File: config.mk
export PLATFORM = ihp-sg13g2
export DESIGN_NAME = bus_arbiter_rr16_flat
export DESIGN_NICKNAME = d
export VERILOG_FILES = /design/src/rtl/bus_arbiter_rr16_pkg.sv /design/src/rtl/bus_arbiter_rr16_if.sv /design/src/rtl/bus_arbiter_rr16_rr_pick16.sv /design/src/rtl/bus_arbiter_rr16.sv /design/src/flat_wrapper.sv
export SDC_FILE = /design/constraint.sdc
export NUM_CORES = 1
export LEC_CHECK = 0
export BUFFER_PORTS_ARGS = -buffer_cell sg13g2_buf_4
export CAP_MARGIN = 20
export CORE_MARGIN = 18
export CORE_UTILIZATION = 25
export DETAILED_ROUTE_END_ITERATION = 8
export MAX_ROUTING_LAYER = Metal4
export PLACE_DENSITY = 0.46
export SYNTH_ARGS = -nofsm -noshare
export SYNTH_HDL_FRONTEND = slang
export SYNTH_SLANG_ARGS = --single-unit
File: constraint.sdc
create_clock -name clk -period 5.6 [get_ports clk]
set_input_delay 0.56 -clock clk [delete_from_list [all_inputs] [get_ports clk]]
set_output_delay 0.56 -clock clk [all_outputs]
set_load 0.02 [all_outputs]
File: src/rtl/bus_arbiter_rr16_pkg.sv
// rtl/bus_arbiter_rr16_pkg.sv - shared types and sizes for the 16-source round-robin arbiter
package bus_arbiter_rr16_pkg;

    localparam int NUM_SRC = 16;
    localparam int SEL_W   = 4;
    localparam int BEAT_W  = 4;

    typedef enum logic {
        ARB_IDLE  = 1'b0,
        ARB_GRANT = 1'b1
    } arb_state_e;

    // One-hot grant vector for a requester index.
    function automatic logic [NUM_SRC-1:0] onehot16(input logic [SEL_W-1:0] idx);
        return NUM_SRC'(1) << idx;
    endfunction

endpackage

File: src/rtl/bus_arbiter_rr16_if.sv
// rtl/bus_arbiter_rr16_if.sv - requester/consumer handshake bundle of the arbiter
interface bus_arbiter_rr16_if;
    import bus_arbiter_rr16_pkg::*;

    logic [NUM_SRC-1:0] req;
    logic               out_ready;
    logic [SEL_W-1:0]   sel;
    logic [NUM_SRC-1:0] grant;
    logic               out_valid;
    logic [NUM_SRC-1:0] ack;
    logic               busy;

    // Arbiter side: owns select, grant and the handshake toward the consumer.
    modport master (
        input  req,
        input  out_ready,
        output sel,
        output grant,
        output out_valid,
        output ack,
        output busy
    );

    // Environment side: requesters and the consumer.
    modport slave (
        output req,
        output out_ready,
        input  sel,
        input  grant,
        input  out_valid,
        input  ack,
        input  busy
    );

endinterface

File: src/rtl/bus_arbiter_rr16_rr_pick16.sv
// rtl/bus_arbiter_rr16_rr_pick16.sv - combinational rotating-priority pick of the next owner
module rr_pick16
    import bus_arbiter_rr16_pkg::*;
(
    input  logic [NUM_SRC-1:0] i_req,
    input  logic [SEL_W-1:0]   i_ptr,
    output logic               o_any,
    output logic [SEL_W-1:0]   o_idx
);

    logic [NUM_SRC-1:0] w_rot;
    logic [SEL_W-1:0]   w_off;

    // Rotate requests so that bit 0 is the requester at ptr; the 4-bit index sum wraps mod 16.
    always_comb begin
        w_rot = '0;
        for (int k = 0; k < NUM_SRC; k++) begin
            w_rot[k] = i_req[SEL_W'(k) + i_ptr];
        end
    end

    // Priority encoder: lowest set bit of the rotated vector is the closest requester after ptr.
    always_comb begin
        w_off = '0;
        for (int k = NUM_SRC - 1; k >= 0; k--) begin
            if (w_rot[k]) begin
                w_off = SEL_W'(k);
            end
        end
    end

    assign o_any = |i_req;
    assign o_idx = w_off + i_ptr;

endmodule

File: src/rtl/bus_arbiter_rr16.sv
// rtl/bus_arbiter_rr16.sv - round-robin 16-source bus arbiter with per-grant burst cap
module bus_arbiter_rr16
    import bus_arbiter_rr16_pkg::*;
#(
    parameter int MAX_BURST = 4
) (
    input  logic               clk,
    input  logic               rst_n,
    bus_arbiter_rr16_if.master bus
);

    localparam logic [BEAT_W-1:0] LAST_BEAT = BEAT_W'(MAX_BURST - 1);

    arb_state_e         r_state;
    arb_state_e         w_state_nxt;
    logic [SEL_W-1:0]   r_sel;
    logic [SEL_W-1:0]   w_sel_nxt;
    logic [SEL_W-1:0]   r_ptr;
    logic [SEL_W-1:0]   w_ptr_nxt;
    logic [NUM_SRC-1:0] r_grant;
    logic [NUM_SRC-1:0] w_grant_nxt;
    logic [BEAT_W-1:0]  r_beat_cnt;
    logic [BEAT_W-1:0]  w_beat_cnt_nxt;

    logic               w_any;
    logic [SEL_W-1:0]   w_idx;
    logic               w_in_grant;
    logic               w_valid;
    logic               w_beat;
    logic               w_release;

    rr_pick16 u_pick (
        .i_req (bus.req),
        .i_ptr (r_ptr),
        .o_any (w_any),
        .o_idx (w_idx)
    );

    // The owner's own request is the valid; dropping it ends the grant even without a beat.
    assign w_in_grant = (r_state == ARB_GRANT);
    assign w_valid    = w_in_grant & bus.req[r_sel];
    assign w_beat     = w_valid & bus.out_ready;
    assign w_release  = w_in_grant &
                        ((w_beat & (r_beat_cnt == LAST_BEAT)) | ~bus.req[r_sel]);

    assign bus.sel       = r_sel;
    assign bus.grant     = r_grant;
    assign bus.out_valid = w_valid;
    assign bus.ack       = r_grant & {NUM_SRC{w_beat}};
    assign bus.busy      = w_in_grant;

    // Next state: pick a winner from IDLE, count beats and release from GRANT.
    always_comb begin
        w_state_nxt    = r_state;
        w_sel_nxt      = r_sel;
        w_ptr_nxt      = r_ptr;
        w_grant_nxt    = r_grant;
        w_beat_cnt_nxt = r_beat_cnt;
        case (r_state)
            ARB_IDLE: begin
                if (w_any) begin
                    w_state_nxt    = ARB_GRANT;
                    w_sel_nxt      = w_idx;
                    w_grant_nxt    = onehot16(w_idx);
                    w_beat_cnt_nxt = '0;
                end
            end
            ARB_GRANT: begin
                if (w_release) begin
                    // sel is left on the last owner; only ptr moves past it.
                    w_state_nxt    = ARB_IDLE;
                    w_grant_nxt    = '0;
                    w_ptr_nxt      = r_sel + SEL_W'(1);
                    w_beat_cnt_nxt = '0;
                end else if (w_beat) begin
                    w_beat_cnt_nxt = r_beat_cnt + BEAT_W'(1);
                end
            end
            default: begin
                w_state_nxt = ARB_IDLE;
            end
        endcase
    end

    // State register; reset abandons any partial burst at once.
    always_ff @(posedge clk or negedge rst_n) begin
        if (!rst_n) begin
            r_state <= ARB_IDLE;
        end else begin
            r_state <= w_state_nxt;
        end
    end

    // Select, grant, rotation pointer and beat counter registers.
    always_ff @(posedge clk or negedge rst_n) begin
        if (!rst_n) begin
            r_sel      <= '0;
            r_ptr      <= '0;
            r_grant    <= '0;
            r_beat_cnt <= '0;
        end else begin
            r_sel      <= w_sel_nxt;
            r_ptr      <= w_ptr_nxt;
            r_grant    <= w_grant_nxt;
            r_beat_cnt <= w_beat_cnt_nxt;
        end
    end

endmodule

File: src/flat_wrapper.sv
// flat-port wrapper written by rule: the top's interface ports become plain ports
module bus_arbiter_rr16_flat import bus_arbiter_rr16_pkg::*;
#(
    parameter int MAX_BURST = 4
)
  (clk, rst_n, bus_req, bus_out_ready, bus_sel, bus_grant, bus_out_valid, bus_ack, bus_busy);
  bus_arbiter_rr16_if bus_i ();
  input  logic clk;
  input  logic rst_n;
  input wire logic [$bits(bus_i.req)-1:0] bus_req;
  input wire logic [$bits(bus_i.out_ready)-1:0] bus_out_ready;
  output wire logic [$bits(bus_i.sel)-1:0] bus_sel;
  output wire logic [$bits(bus_i.grant)-1:0] bus_grant;
  output wire logic [$bits(bus_i.out_valid)-1:0] bus_out_valid;
  output wire logic [$bits(bus_i.ack)-1:0] bus_ack;
  output wire logic [$bits(bus_i.busy)-1:0] bus_busy;
  assign bus_i.req = bus_req;
  assign bus_i.out_ready = bus_out_ready;
  assign bus_sel = bus_i.sel;
  assign bus_grant = bus_i.grant;
  assign bus_out_valid = bus_i.out_valid;
  assign bus_ack = bus_i.ack;
  assign bus_busy = bus_i.busy;
  bus_arbiter_rr16 #(.MAX_BURST(MAX_BURST)) u_core (.clk(clk), .rst_n(rst_n), .bus(bus_i));
endmodule
==> results by group, run 1 <==
Outcome
  – Outcome: finished clean

Worst setup path
  – Reg2reg end: u_core.bus.grant[3]
  – R2R setup slack: ~2300 ps
  – Worst Reg-to-Reg Cells: 13
  – CP arrival: between 3000 and 4000 ps
  – WS Path Type: reg -> reg
  – R2R Path Start: u_core.r_ptr[1]
  – WP data required: 5650 ps
  – Worst-path fanout max: 8
  – Crit. End Element: flop
  – Crit start category: flop

Routing
  – Wire length on Metal3: 6.71 mm
  – DRC: 0
  – DRT Wirelength: roughly 15 mm
  – DRT Pass-1 Iters: 4
  – Via density: 7.08
  – Post-route ant nets: 0
  – DR vias: 3378
  – Top Layer Used: Metal4
  – Metal4 Routed Length: 442 um
  – WL Metal2: 7.90 mm
  – DR WL/cell: 31.6 um
  – DR iter-0 viols: 232

Global route
  – Largest net degree at the start of global routing: 9
  – Wire length of the first global-routing pass: 23.5 mm
  – Vias in the first global route: 3492
  – GRT Total Usage: 7.15%
  – Grt total ovfl: 0
  – Antenna violations before repair: 0

Synth
  – Mapped Avg Cell Area: 15.3 sq um
  – Gate Count Post-Synth: 421
  – Register bit total from synthesis: 29
  – Syn Std Cell Area: 0.00642 sq mm
  – Synthesis Warnings: 1
  – Area share of the largest cell type after synthesis: 22.1%
  – Synth cell types: 36
  – Synth Flop Type: dfrbpq_1
  – Largest cells by area after synthesis: dfrbpq_1 22%, mux4_1 21%, mux2_1 5.4%, nand2_1 4.7%, a221oi_1 4.5%
  – Largest area contributor in the netlist: dfrbpq_1
  – Post-synthesis net count: 440
  – Sequential area share after synthesis: approximately 22%

Clock tree
  – H-tree depth: 3
  – Clock transition at path regs: 20 ps
  – CTS Hold Bufs: 0
  – Clock Sinks: 29
  – Root buf cell: buf_8
  – CTS tree: built
  – Setup Fix Bufs, Post-CTS: 0
  – Max clock buf depth: 2
  – Worst skew pair latency: roughly 170 ps
  – Inserted Clock Buffers: 9
  – Post_cts resized: 0

Finish
  – Diode count: 0
  – Fin nets: 495
  – Share of post-route cells with drive strength above 1: ~15%
  – Area growth, synth to finish: 11.2%

STA
  – RSZ-0062 raised after global routing: false
  – Setup TNS Final: 0 ps
  – Pins over their fanout limit: 0
  – Final Max Tran Viols: 0
  – Actual slew at the worst max-slew pin: 439 ps
  – Final hold vios: 0
  – Final min period: 3320 ps
  – Fmax: roughly 0.3 GHz
  – Fin crit share: 59.3%
  – Setup violations, final: 0
  – Relative slew slack: 82.5%
  – Clock skew: 2.15 ps

Floorplanning
  – Core area: approximately 0.025 sq mm
  – Initial Util: approximately a quarter
  – Die Y: just under 200 um
  – Die X: just under 200 um
  – IO Count: 57
  – Die area: 0.0385 sq mm
  – Taps Inserted: 0
  – FP Rows: 42

Hold path
  – Worst hold endpoint: u_core.bus.grant[4]
  – Min-delay src: u_core.bus.grant[4]
  – Worst hold-check path type: reg -> reg
  – Hold depth: 2

Flow run
  – Max-cap viol count: 0

Place
  – RePlAce Congestion: 0.633
  – # port buffers: 56
  – DPL Wire Length: 12.2 mm
==> cell families (layout without fill, tap and decap cells) <==
logic type	Yosys count	after routing	share of synthesized area, %
muxes	54	54	26.1
buffers and inverters	86	142	12.4
and+or+nand+nor	179	179	25.4
DFF	29	29	22.1
xor gates and xnor gates	13	13	2.94
AOI/OAI and AO/OA	60	60	11.0
==> layout make-up <==
cell class | instances | area (sq um)
clock buffer | 9 | 212
clock inverter | 3 | 16.3
fill | 1749 | 18200
inverter | 34 | 185
multi-input combinational | 306 | 4200
sequential | 29 | 1420
timing repair buffer | 96 | 1100
==> layer usage <==
metal / track usage, % / vias up
Metal1: - / 1696
Metal2: 12.9 / 1590
Metal3: 8.17 / 92
Metal4: 0.0462 / 0
Metal5: - / -
==> worst max path at each step <==
| stage | start | slack, ps | endpoint | cells after the start |
|---|---|---|---|---|
| 2_1_floorplan | bus_req[9] | 3120 | u_core.bus.grant[13] | 15 |
| 3_3_place_gp | u_core.r_ptr[0] | 2380 | u_core.bus.grant[3] | 13 |
| 3_5_place_dp | u_core.r_ptr[1] | 2340 | u_core.bus.grant[11] | 13 |
| 4_1_cts | u_core.r_ptr[1] | 2310 | u_core.bus.grant[3] | 13 |
| 5_1_grt | u_core.r_ptr[1] | 1970 | u_core.bus.grant[8] | 14 |
| 6_report | u_core.r_ptr[1] | 2280 | u_core.bus.grant[3] | 13 |
==> synthesized netlist by cell type (all sizes together) (5+ instances only) <==
master,instances
nor4,9
inv,34
nor2b,5
nor3,5
and2,26
nand3,30
mux4,35
nand3b,6
a221oi,20
a21oi,9
o21ai,14
xnor2,6
mux2,19
a21o,8
dfrbpq,29
xor2,7
a22oi,9
buf,52
nand2,43
nand4,15
nor2,23
nand2b,5
==> flip-flops by register name (all words and copies together), names as in the netlist <==
| name | cells |
|---|---|
| u_core.bus.sel | 4 |
| u_core.bus.busy | 1 |
| u_core.r_ptr | 4 |
| u_core.bus.grant | 16 |
| u_core.r_beat_cnt | 4 |
==> stage by stage <==
step                      hold WS (ps)  utilization (%)  cells  setup WS [ps]  cell area (sq um)
after floorplan                    293                -    421           3120               6420
after global placement             321             27.2    465           2380               6910
after detailed placement           332             27.2    465           2340               6910
after CTS                          338             28.1    477           2310               7140
after global routing               367             28.1    477           1970               7140
final                              334             28.1    477           2280               7140
==> cell usage in the layout (no fill, tap or decap), drive strengths merged, types with 6 or more instances in the layout <==
cell,n
dfrbpq,29
a21oi,9
xor2,7
nand2,43
a22oi,9
nor2,23
a21o,8
and2,26
o21ai,14
a221oi,20
nor4,9
nand4,15
mux2,19
mux4,35
inv,37
nand3b,6
buf,105
nand3,30
xnor2,6
==> worst max-delay path: stages (launching register included) <==
cell and delay [ps]:
dfrbpq_1 230, buf_1 230, buf_1 250, buf_1 270
mux4_1 310, a221oi_1 270, nand2_1 120, a221oi_1 110
o21ai_1 180, a22oi_1 280, nand3b_1 330, nor2b_1 360
nand4_1 190, nand3_1 60
Power of run 1 is not shown: default switching activity piles up to over one toggle a cycle in this logic, so the estimate is an artifact.
==> run 2, diff against run 1 <==
ABC_AREA = 1   (was not set)
PLACE_DENSITY = 0.47   (was 0.46)
clock period = 3.2 ns   (was 5.6 ns; I/O delays follow)
==> run 2 against run 1 <==
  * Cell count up 10%
  * Wire length down 17%
  * Fmax up 19%
  * Critical path type unchanged
  * Highest routed layer unchanged
==> results by group, run 2 <==
Outcome
  – Outcome: finished clean

Global route
  – Wire length of the first global-routing pass: 20.2 mm (-14%)
  – Grt total ovfl: 0 (unchanged)
  – GRT Total Usage: 7.71% (+0.55 points)
  – Antenna violations before repair: 0 (unchanged)
  – Vias in the first global route: 3164 (-9.4%)
  – Largest net degree at the start of global routing: 9 (unchanged)

STA
  – RSZ-0062 raised after global routing: false
  – Fin crit share: 86.8% (+28 points)
  – Actual slew at the worst max-slew pin: 342 ps (-97.6 ps)
  – Pins over their fanout limit: 0 (unchanged)
  – Relative slew slack: 86.4% (+3.9 points)
  – Final Max Tran Viols: 0 (unchanged)
  – Setup violations, final: 0 (unchanged)
  – Final hold vios: 0 (unchanged)
  – Fmax: 0.360 GHz (+19%)
  – Final min period: 2780 ps (-541 ps)
  – Setup TNS Final: 0 ps (unchanged)
  – Clock skew: 2.76 ps (+0.608 ps)

Worst setup path
  – Crit start category: flop
  – Worst-path fanout max: 8 (unchanged)
  – WP data required: 3250 ps (-2400 ps)
  – Most used cell, CP: nand2_1
  – Largest stage delay, worst path: 280 ps (-80 ps)
  – CP arrival: 2830 ps (-530 ps)
  – Crit. End Element: flop
  – WS Path Type: reg -> reg
  – Worst Reg-to-Reg Cells: 30 (+17)
  – CP max-delay cell: dfrbpq_1

Synth
  – Mapped Avg Cell Area: 11.2 sq um (-27%)
  – Area share of the largest cell type after synthesis: 28.0% (+5.9 points)
  – Count leader, synth: nand2_1
  – Sequential area share after synthesis: 28.0% (+5.9 points)
  – Synth cell types: 29 (-19%)
  – Synthesis Warnings: 1 (unchanged)
  – Synth Flop Type: dfrbpq_1
  – Register bit total from synthesis: 29 (unchanged)
  – Largest area contributor in the netlist: dfrbpq_1
  – Gate Count Post-Synth: 452 (+7.4%)
  – Post-synthesis net count: 471 (+7.0%)
  – Largest cells by area after synthesis: dfrbpq_1 28%, nand2_1 23%, nand3_1 8.1%, o21ai_1 5.0%, a21oi_1 4.3%
  – Commonest cells in the netlist: 161 x nand2_1, 45 x nand3_1, 33 x inv_1
  – Syn Std Cell Area: 0.00507 sq mm (-21%)

Clock tree
  – Root buf cell: buf_8
  – Setup Fix Bufs, Post-CTS: 0 (unchanged)
  – CTS Hold Bufs: 0 (unchanged)
  – Clock Sinks: 29 (unchanged)
  – Inserted Clock Buffers: 9 (unchanged)
  – Post_cts resized: 0 (unchanged)
  – Max clock buf depth: 2 (unchanged)
  – Worst skew pair latency: 170 ps (about the same)
  – Clock transition at path regs: 30 ps (about the same)
  – H-tree depth: 3 (unchanged)
  – CTS tree: built

Flow run
  – Max-cap viol count: 0 (unchanged)

Finish
  – Most frequent cells in the layout: 161 x nand2_1, 56 x buf_4, 45 x nand3_1
  – Share of post-route cells with drive strength above 1: 16.8% (+1.9 points)
  – Diode count: 0 (unchanged)
  – Most common cell after layout, fill and taps aside: nand2_1
  – Area growth, synth to finish: 19.2%
  – Fin nets: 543 (+9.7%)
  – Max reg flops: 16 (unchanged)

Routing
  – DRT Pass-1 Iters: 4 (unchanged)
  – DRC: 0 (unchanged)
  – Post-route ant nets: 0 (unchanged)
  – Via density: 5.68 (-20%)
  – DRT Wirelength: 12.5 mm (-17%)
  – DR vias: 2982 (-12%)
  – Metal4 Routed Length: 132 um (-70%)
  – Wire length on Metal3: 5.46 mm (-19%)
  – DR WL/cell: 23.9 um (-24%)
  – DR iter-0 viols: 140 (-40%)
  – WL Metal2: 6.95 mm (-12%)

Hold path
  – Worst hold-check path type: reg -> reg
  – Hold depth: 2 (unchanged)

Place
  – RePlAce Congestion: 0.606 (-4.2%)
  – DPL Wire Length: 10.6 mm (-13%)
  – # port buffers: 56 (unchanged)

Floorplanning
  – Initial Util: 25.5% (+0.18 points)
  – Die Y: 178 um (-9.1%)
  – IO Count: 57 (unchanged)
  – FP Rows: 37 (-12%)
  – Taps Inserted: 0 (unchanged)
  – Die area: 0.0318 sq mm (-17%)
  – Die X: 178 um (-9.1%)
  – Core area: 0.0199 sq mm (-22%)
## run 2: metrics by stage
step	instance area [sq um]	hold WS (ps)	cells	util (%)	setup slack (ps)
global placement	5810	293	513	29.2	465
floorplan	5070	273	452	-	1120
CTS	6040	299	525	30.4	395
detailed placement	5810	291	513	29.2	419
global route	6040	328	525	30.4	58.1
finish	6040	298	525	30.4	422
## run 2: path summary, 6_finish.rpt
| path | from | to | slack [ps] |
|---|---|---|---|
| min reg2reg | u_core.r_beat_cnt[1] | u_core.r_beat_cnt[1] | 300 |
| max | u_core.r_ptr[0] | u_core.bus.grant[13] | 420 |
| max in group asynchronous | rst_n | u_core.r_ptr[3] | 2510 |
| min | u_core.r_beat_cnt[1] | u_core.r_beat_cnt[1] | 300 |
| min in group asynchronous | rst_n | u_core.bus.grant[0] | 370 |
| max reg2reg | u_core.r_ptr[0] | u_core.bus.grant[13] | 420 |
## run 2: kinds of logic (layout without fill, tap and decap cells)
logic type                count (synthesis)  count (layout)  synth area share [%]
muxes                                     2               2                 0.716
buffers and inverters                    50             123                  8.24
xor gates and xnor gates                 13              13                  3.72
DFF                                      29              29                  28.0
AOI/OAI and AO/OA                        56              56                  10.4
and+or+nand+nor                         302             302                  48.9
## run 2: area by class of cell
class | instances | area, sq um
inverters | 37 | 216
clock inverters | 3 | 16.3
flip-flops and latches | 29 | 1420
clock buffers | 9 | 212
repair buffers | 74 | 943
fillers | 1414 | 13800
multi-input cells | 373 | 3230
## run 2: per-layer routing
| metal | track usage, % | vias to the layer above | part of all wire, % |
|---|---|---|---|
| Metal5 | - | - | 0 |
| Metal4 | 0.114 | 0 | 1.1 |
| Metal1 | - | 1621 | - |
| Metal3 | 8.76 | 32 | 44 |
| Metal2 | 13.9 | 1329 | 55 |
## run 2: worst max-delay path, delay by kind of cell, from the launching register on
kind                   cells  cell delay (ps)
flip-flops                 1              280
AND/OR/NAND/NOR           23             1380
buffers and inverters      5              630
AO/OA/AOI/OAI              1              150
XOR/XNOR                   1              240
Power of run 2 is left out for the same reason.
==> run 3, diff against run 2 <==
clock period = 2.6 ns   (was 3.2 ns; I/O delays follow)
==> run 3 against run 2 <==
  * Cell area increased by 3.8%
  * Wire length about the same
  * Fmax increased by 18%
  * Non-clock buffer count up 14
  * Hold slack worse by 19 ps
  * Flip-flop and latch count did not move
  * Core utilization rose by 1.2 points
  * First-iteration DRC count down 23%
==> results by group, run 3 (synthesized netlist as in run 2, its figures left out) <==
Finish
  – Diode count: 0 (unchanged)
  – Sequential Area: 0.00142 sq mm (+0.25%)
  – Share of post-route cells with drive strength above 1: 21.0% (+4.2 points)
  – Area growth, synth to finish: 23.7%
  – Fin nets: 557 (+2.6%)
  – Post-Layout Cell Count: 539 (+2.7%)
  – Max reg flops: 16 (unchanged)
  – Most common cell after layout, fill and taps aside: nand2_1
  – Most frequent cells in the layout: 152 x nand2_1, 58 x buf_4, 45 x nand3_1
  – Fill cells: 1443 (+2.1%)
  – Multi-input logic area: 0.00328 sq mm (+1.7%)

STA
  – Worst setup margin: 239 ps (-183 ps)
  – Final min period: 2360 ps (-417 ps)
  – Actual slew at the worst max-slew pin: 246 ps (-95.9 ps)
  – Fin crit share: 90.8% (+4.0 points)
  – Fmax: 0.424 GHz (+18%)
  – Final Max Tran Viols: 0 (unchanged)
  – Clock skew: 2.53 ps (-0.231 ps)
  – Hold_ws: 279 ps (-19.3 ps)
  – Pins over their fanout limit: 0 (unchanged)
  – Final hold vios: 0 (unchanged)
  – Setup violations, final: 0 (unchanged)
  – Relative slew slack: 90.2% (+3.8 points)

Clock tree
  – CTS tree: built
  – Clock Sinks: 29 (unchanged)
  – CTS Hold Bufs: 0 (unchanged)
  – H-tree depth: 3 (unchanged)
  – Clock transition at path regs: 30 ps (about the same)
  – Max clock buf depth: 2 (unchanged)
  – Root buf cell: buf_8
  – Worst skew pair latency: 170 ps (about the same)
  – Inserted Clock Buffers: 9 (unchanged)

Worst setup path
  – WP data required: 2650 ps (-600 ps)
  – Crit start category: flop
  – Largest stage delay, worst path: 250 ps (-30 ps)
  – CP max-delay cell: dfrbpq_2
  – CP delay by family, top: simple AND/OR/NAND/NOR gates
  – CP arrival: 2410 ps (-420 ps)
  – WP buf/inv: 4 (-1)
  – Crit. End Element: flop
  – Most used cell, CP: nand2_1
  – WS Path Type: reg -> reg
  – Worst-path fanout max: 8 (unchanged)
  – R2R setup slack: 240 ps (-180 ps)
  – Worst Reg-to-Reg Cells: 30 (unchanged)
  – R2R Path Start: u_core.r_ptr[0]
  – Reg2reg end: u_core.bus.grant[15]

Flow run
  – Max-cap viol count: 0 (unchanged)

Place
  – DPL Wire Length: 10.6 mm (-0.41%)
  – RePlAce Congestion: 0.603 (-0.53%)
  – Dpl cells: 520 (+1.4%)
  – DP Worst Slack: 93.8 ps (-325 ps)
  – # port buffers: 56 (unchanged)

Global route
  – Largest net degree at the start of global routing: 9 (unchanged)
  – Metal4 usage: 0% (-0.11 points)
  – Antenna violations before repair: 0 (unchanged)
  – Grt Metal2 use: 14.1% (+0.20 points)
  – Most Crowded Layer GR: Metal2
  – GRT Total Usage: 7.59% (-0.11 points)
  – Grt total ovfl: 0 (unchanged)
  – Metal3 usage: 8.41% (-0.35 points)
  – Wire length of the first global-routing pass: 19.8 mm (-2.0%)
  – Vias in the first global route: 3130 (-1.1%)

Routing
  – Post-route ant nets: 0 (unchanged)
  – DRT Wirelength: 12.5 mm (about the same)
  – Via density: 5.60 (-1.5%)
  – DRC: 0 (unchanged)
  – DR vias: 3016 (+1.1%)
  – DR WL/cell: 23.3 um (-2.6%)
  – DRT Pass-1 Iters: 4 (unchanged)
  – DR iter-0 viols: 108 (-23%)

Floorplanning
  – Die Y: 178 um (unchanged)
  – Taps Inserted: 0 (unchanged)
  – FP Rows: 37 (unchanged)
  – Die X: 178 um (unchanged)
  – Core area: 0.0199 sq mm (unchanged)
  – Die area: 0.0318 sq mm (unchanged)
  – Initial Util: 25.5% (unchanged)
  – IO Count: 57 (unchanged)

Hold path
  – Worst hold-check path type: in -> async

Outcome
  – Outcome: finished clean
## run 3: changes by cell type in the layout (fill, tap and decap cells not counted), sizes merged
cell / previous run / this run
buf: 83 / 97
## run 3: final cells by class
cell class	instances	share of cell area, %
repair buffers	88	17.8
inverters	37	3.47
multi-input cells	373	52.4
clock buffers	9	3.39
clock inverters	3	0.260
flip-flops and latches	29	22.7
## run 3: layer usage
metal,routed length [um],vias up
Metal4,133,0
Metal3,5430,34
Metal5,0,-
Metal1,-,1651
Metal2,6980,1331
## run 3: how the worst max path moves through the flow
stage | slack [ps] | cells past startpoint | end | start
2_1_floorplan | 520 | 27 | u_core.bus.grant[12] | u_core.r_ptr[0]
3_3_place_gp | 90 | 29 | u_core.bus.grant[10] | u_core.r_ptr[0]
3_5_place_dp | 90 | 29 | u_core.bus.grant[10] | u_core.r_ptr[0]
4_1_cts | 80 | 29 | u_core.bus.grant[10] | u_core.r_ptr[0]
5_1_grt | -20 | 29 | u_core.bus.grant[13] | u_core.r_ptr[0]
6_report | 240 | 30 | u_core.bus.grant[15] | u_core.r_ptr[0]
## run 3: stage by stage
| stage | cell area (sq um) | setup TNS [ps] | util, % |
|---|---|---|---|
| global route | 6270 | -46.2 | 31.5 |
| finish | 6270 | 0 | 31.5 |
| floorplan | 5070 | 0 | - |
| detailed placement | 5900 | 0 | 29.7 |
| CTS | 6130 | 0 | 30.8 |
| global placement | 5900 | 0 | 29.7 |
## run 3: what timing repair did
item                       CTS  global route
resized for setup            0            22
setup buffers                0             7
setup endpoints to repair    0            18
Power of run 3 is left out for the same reason.
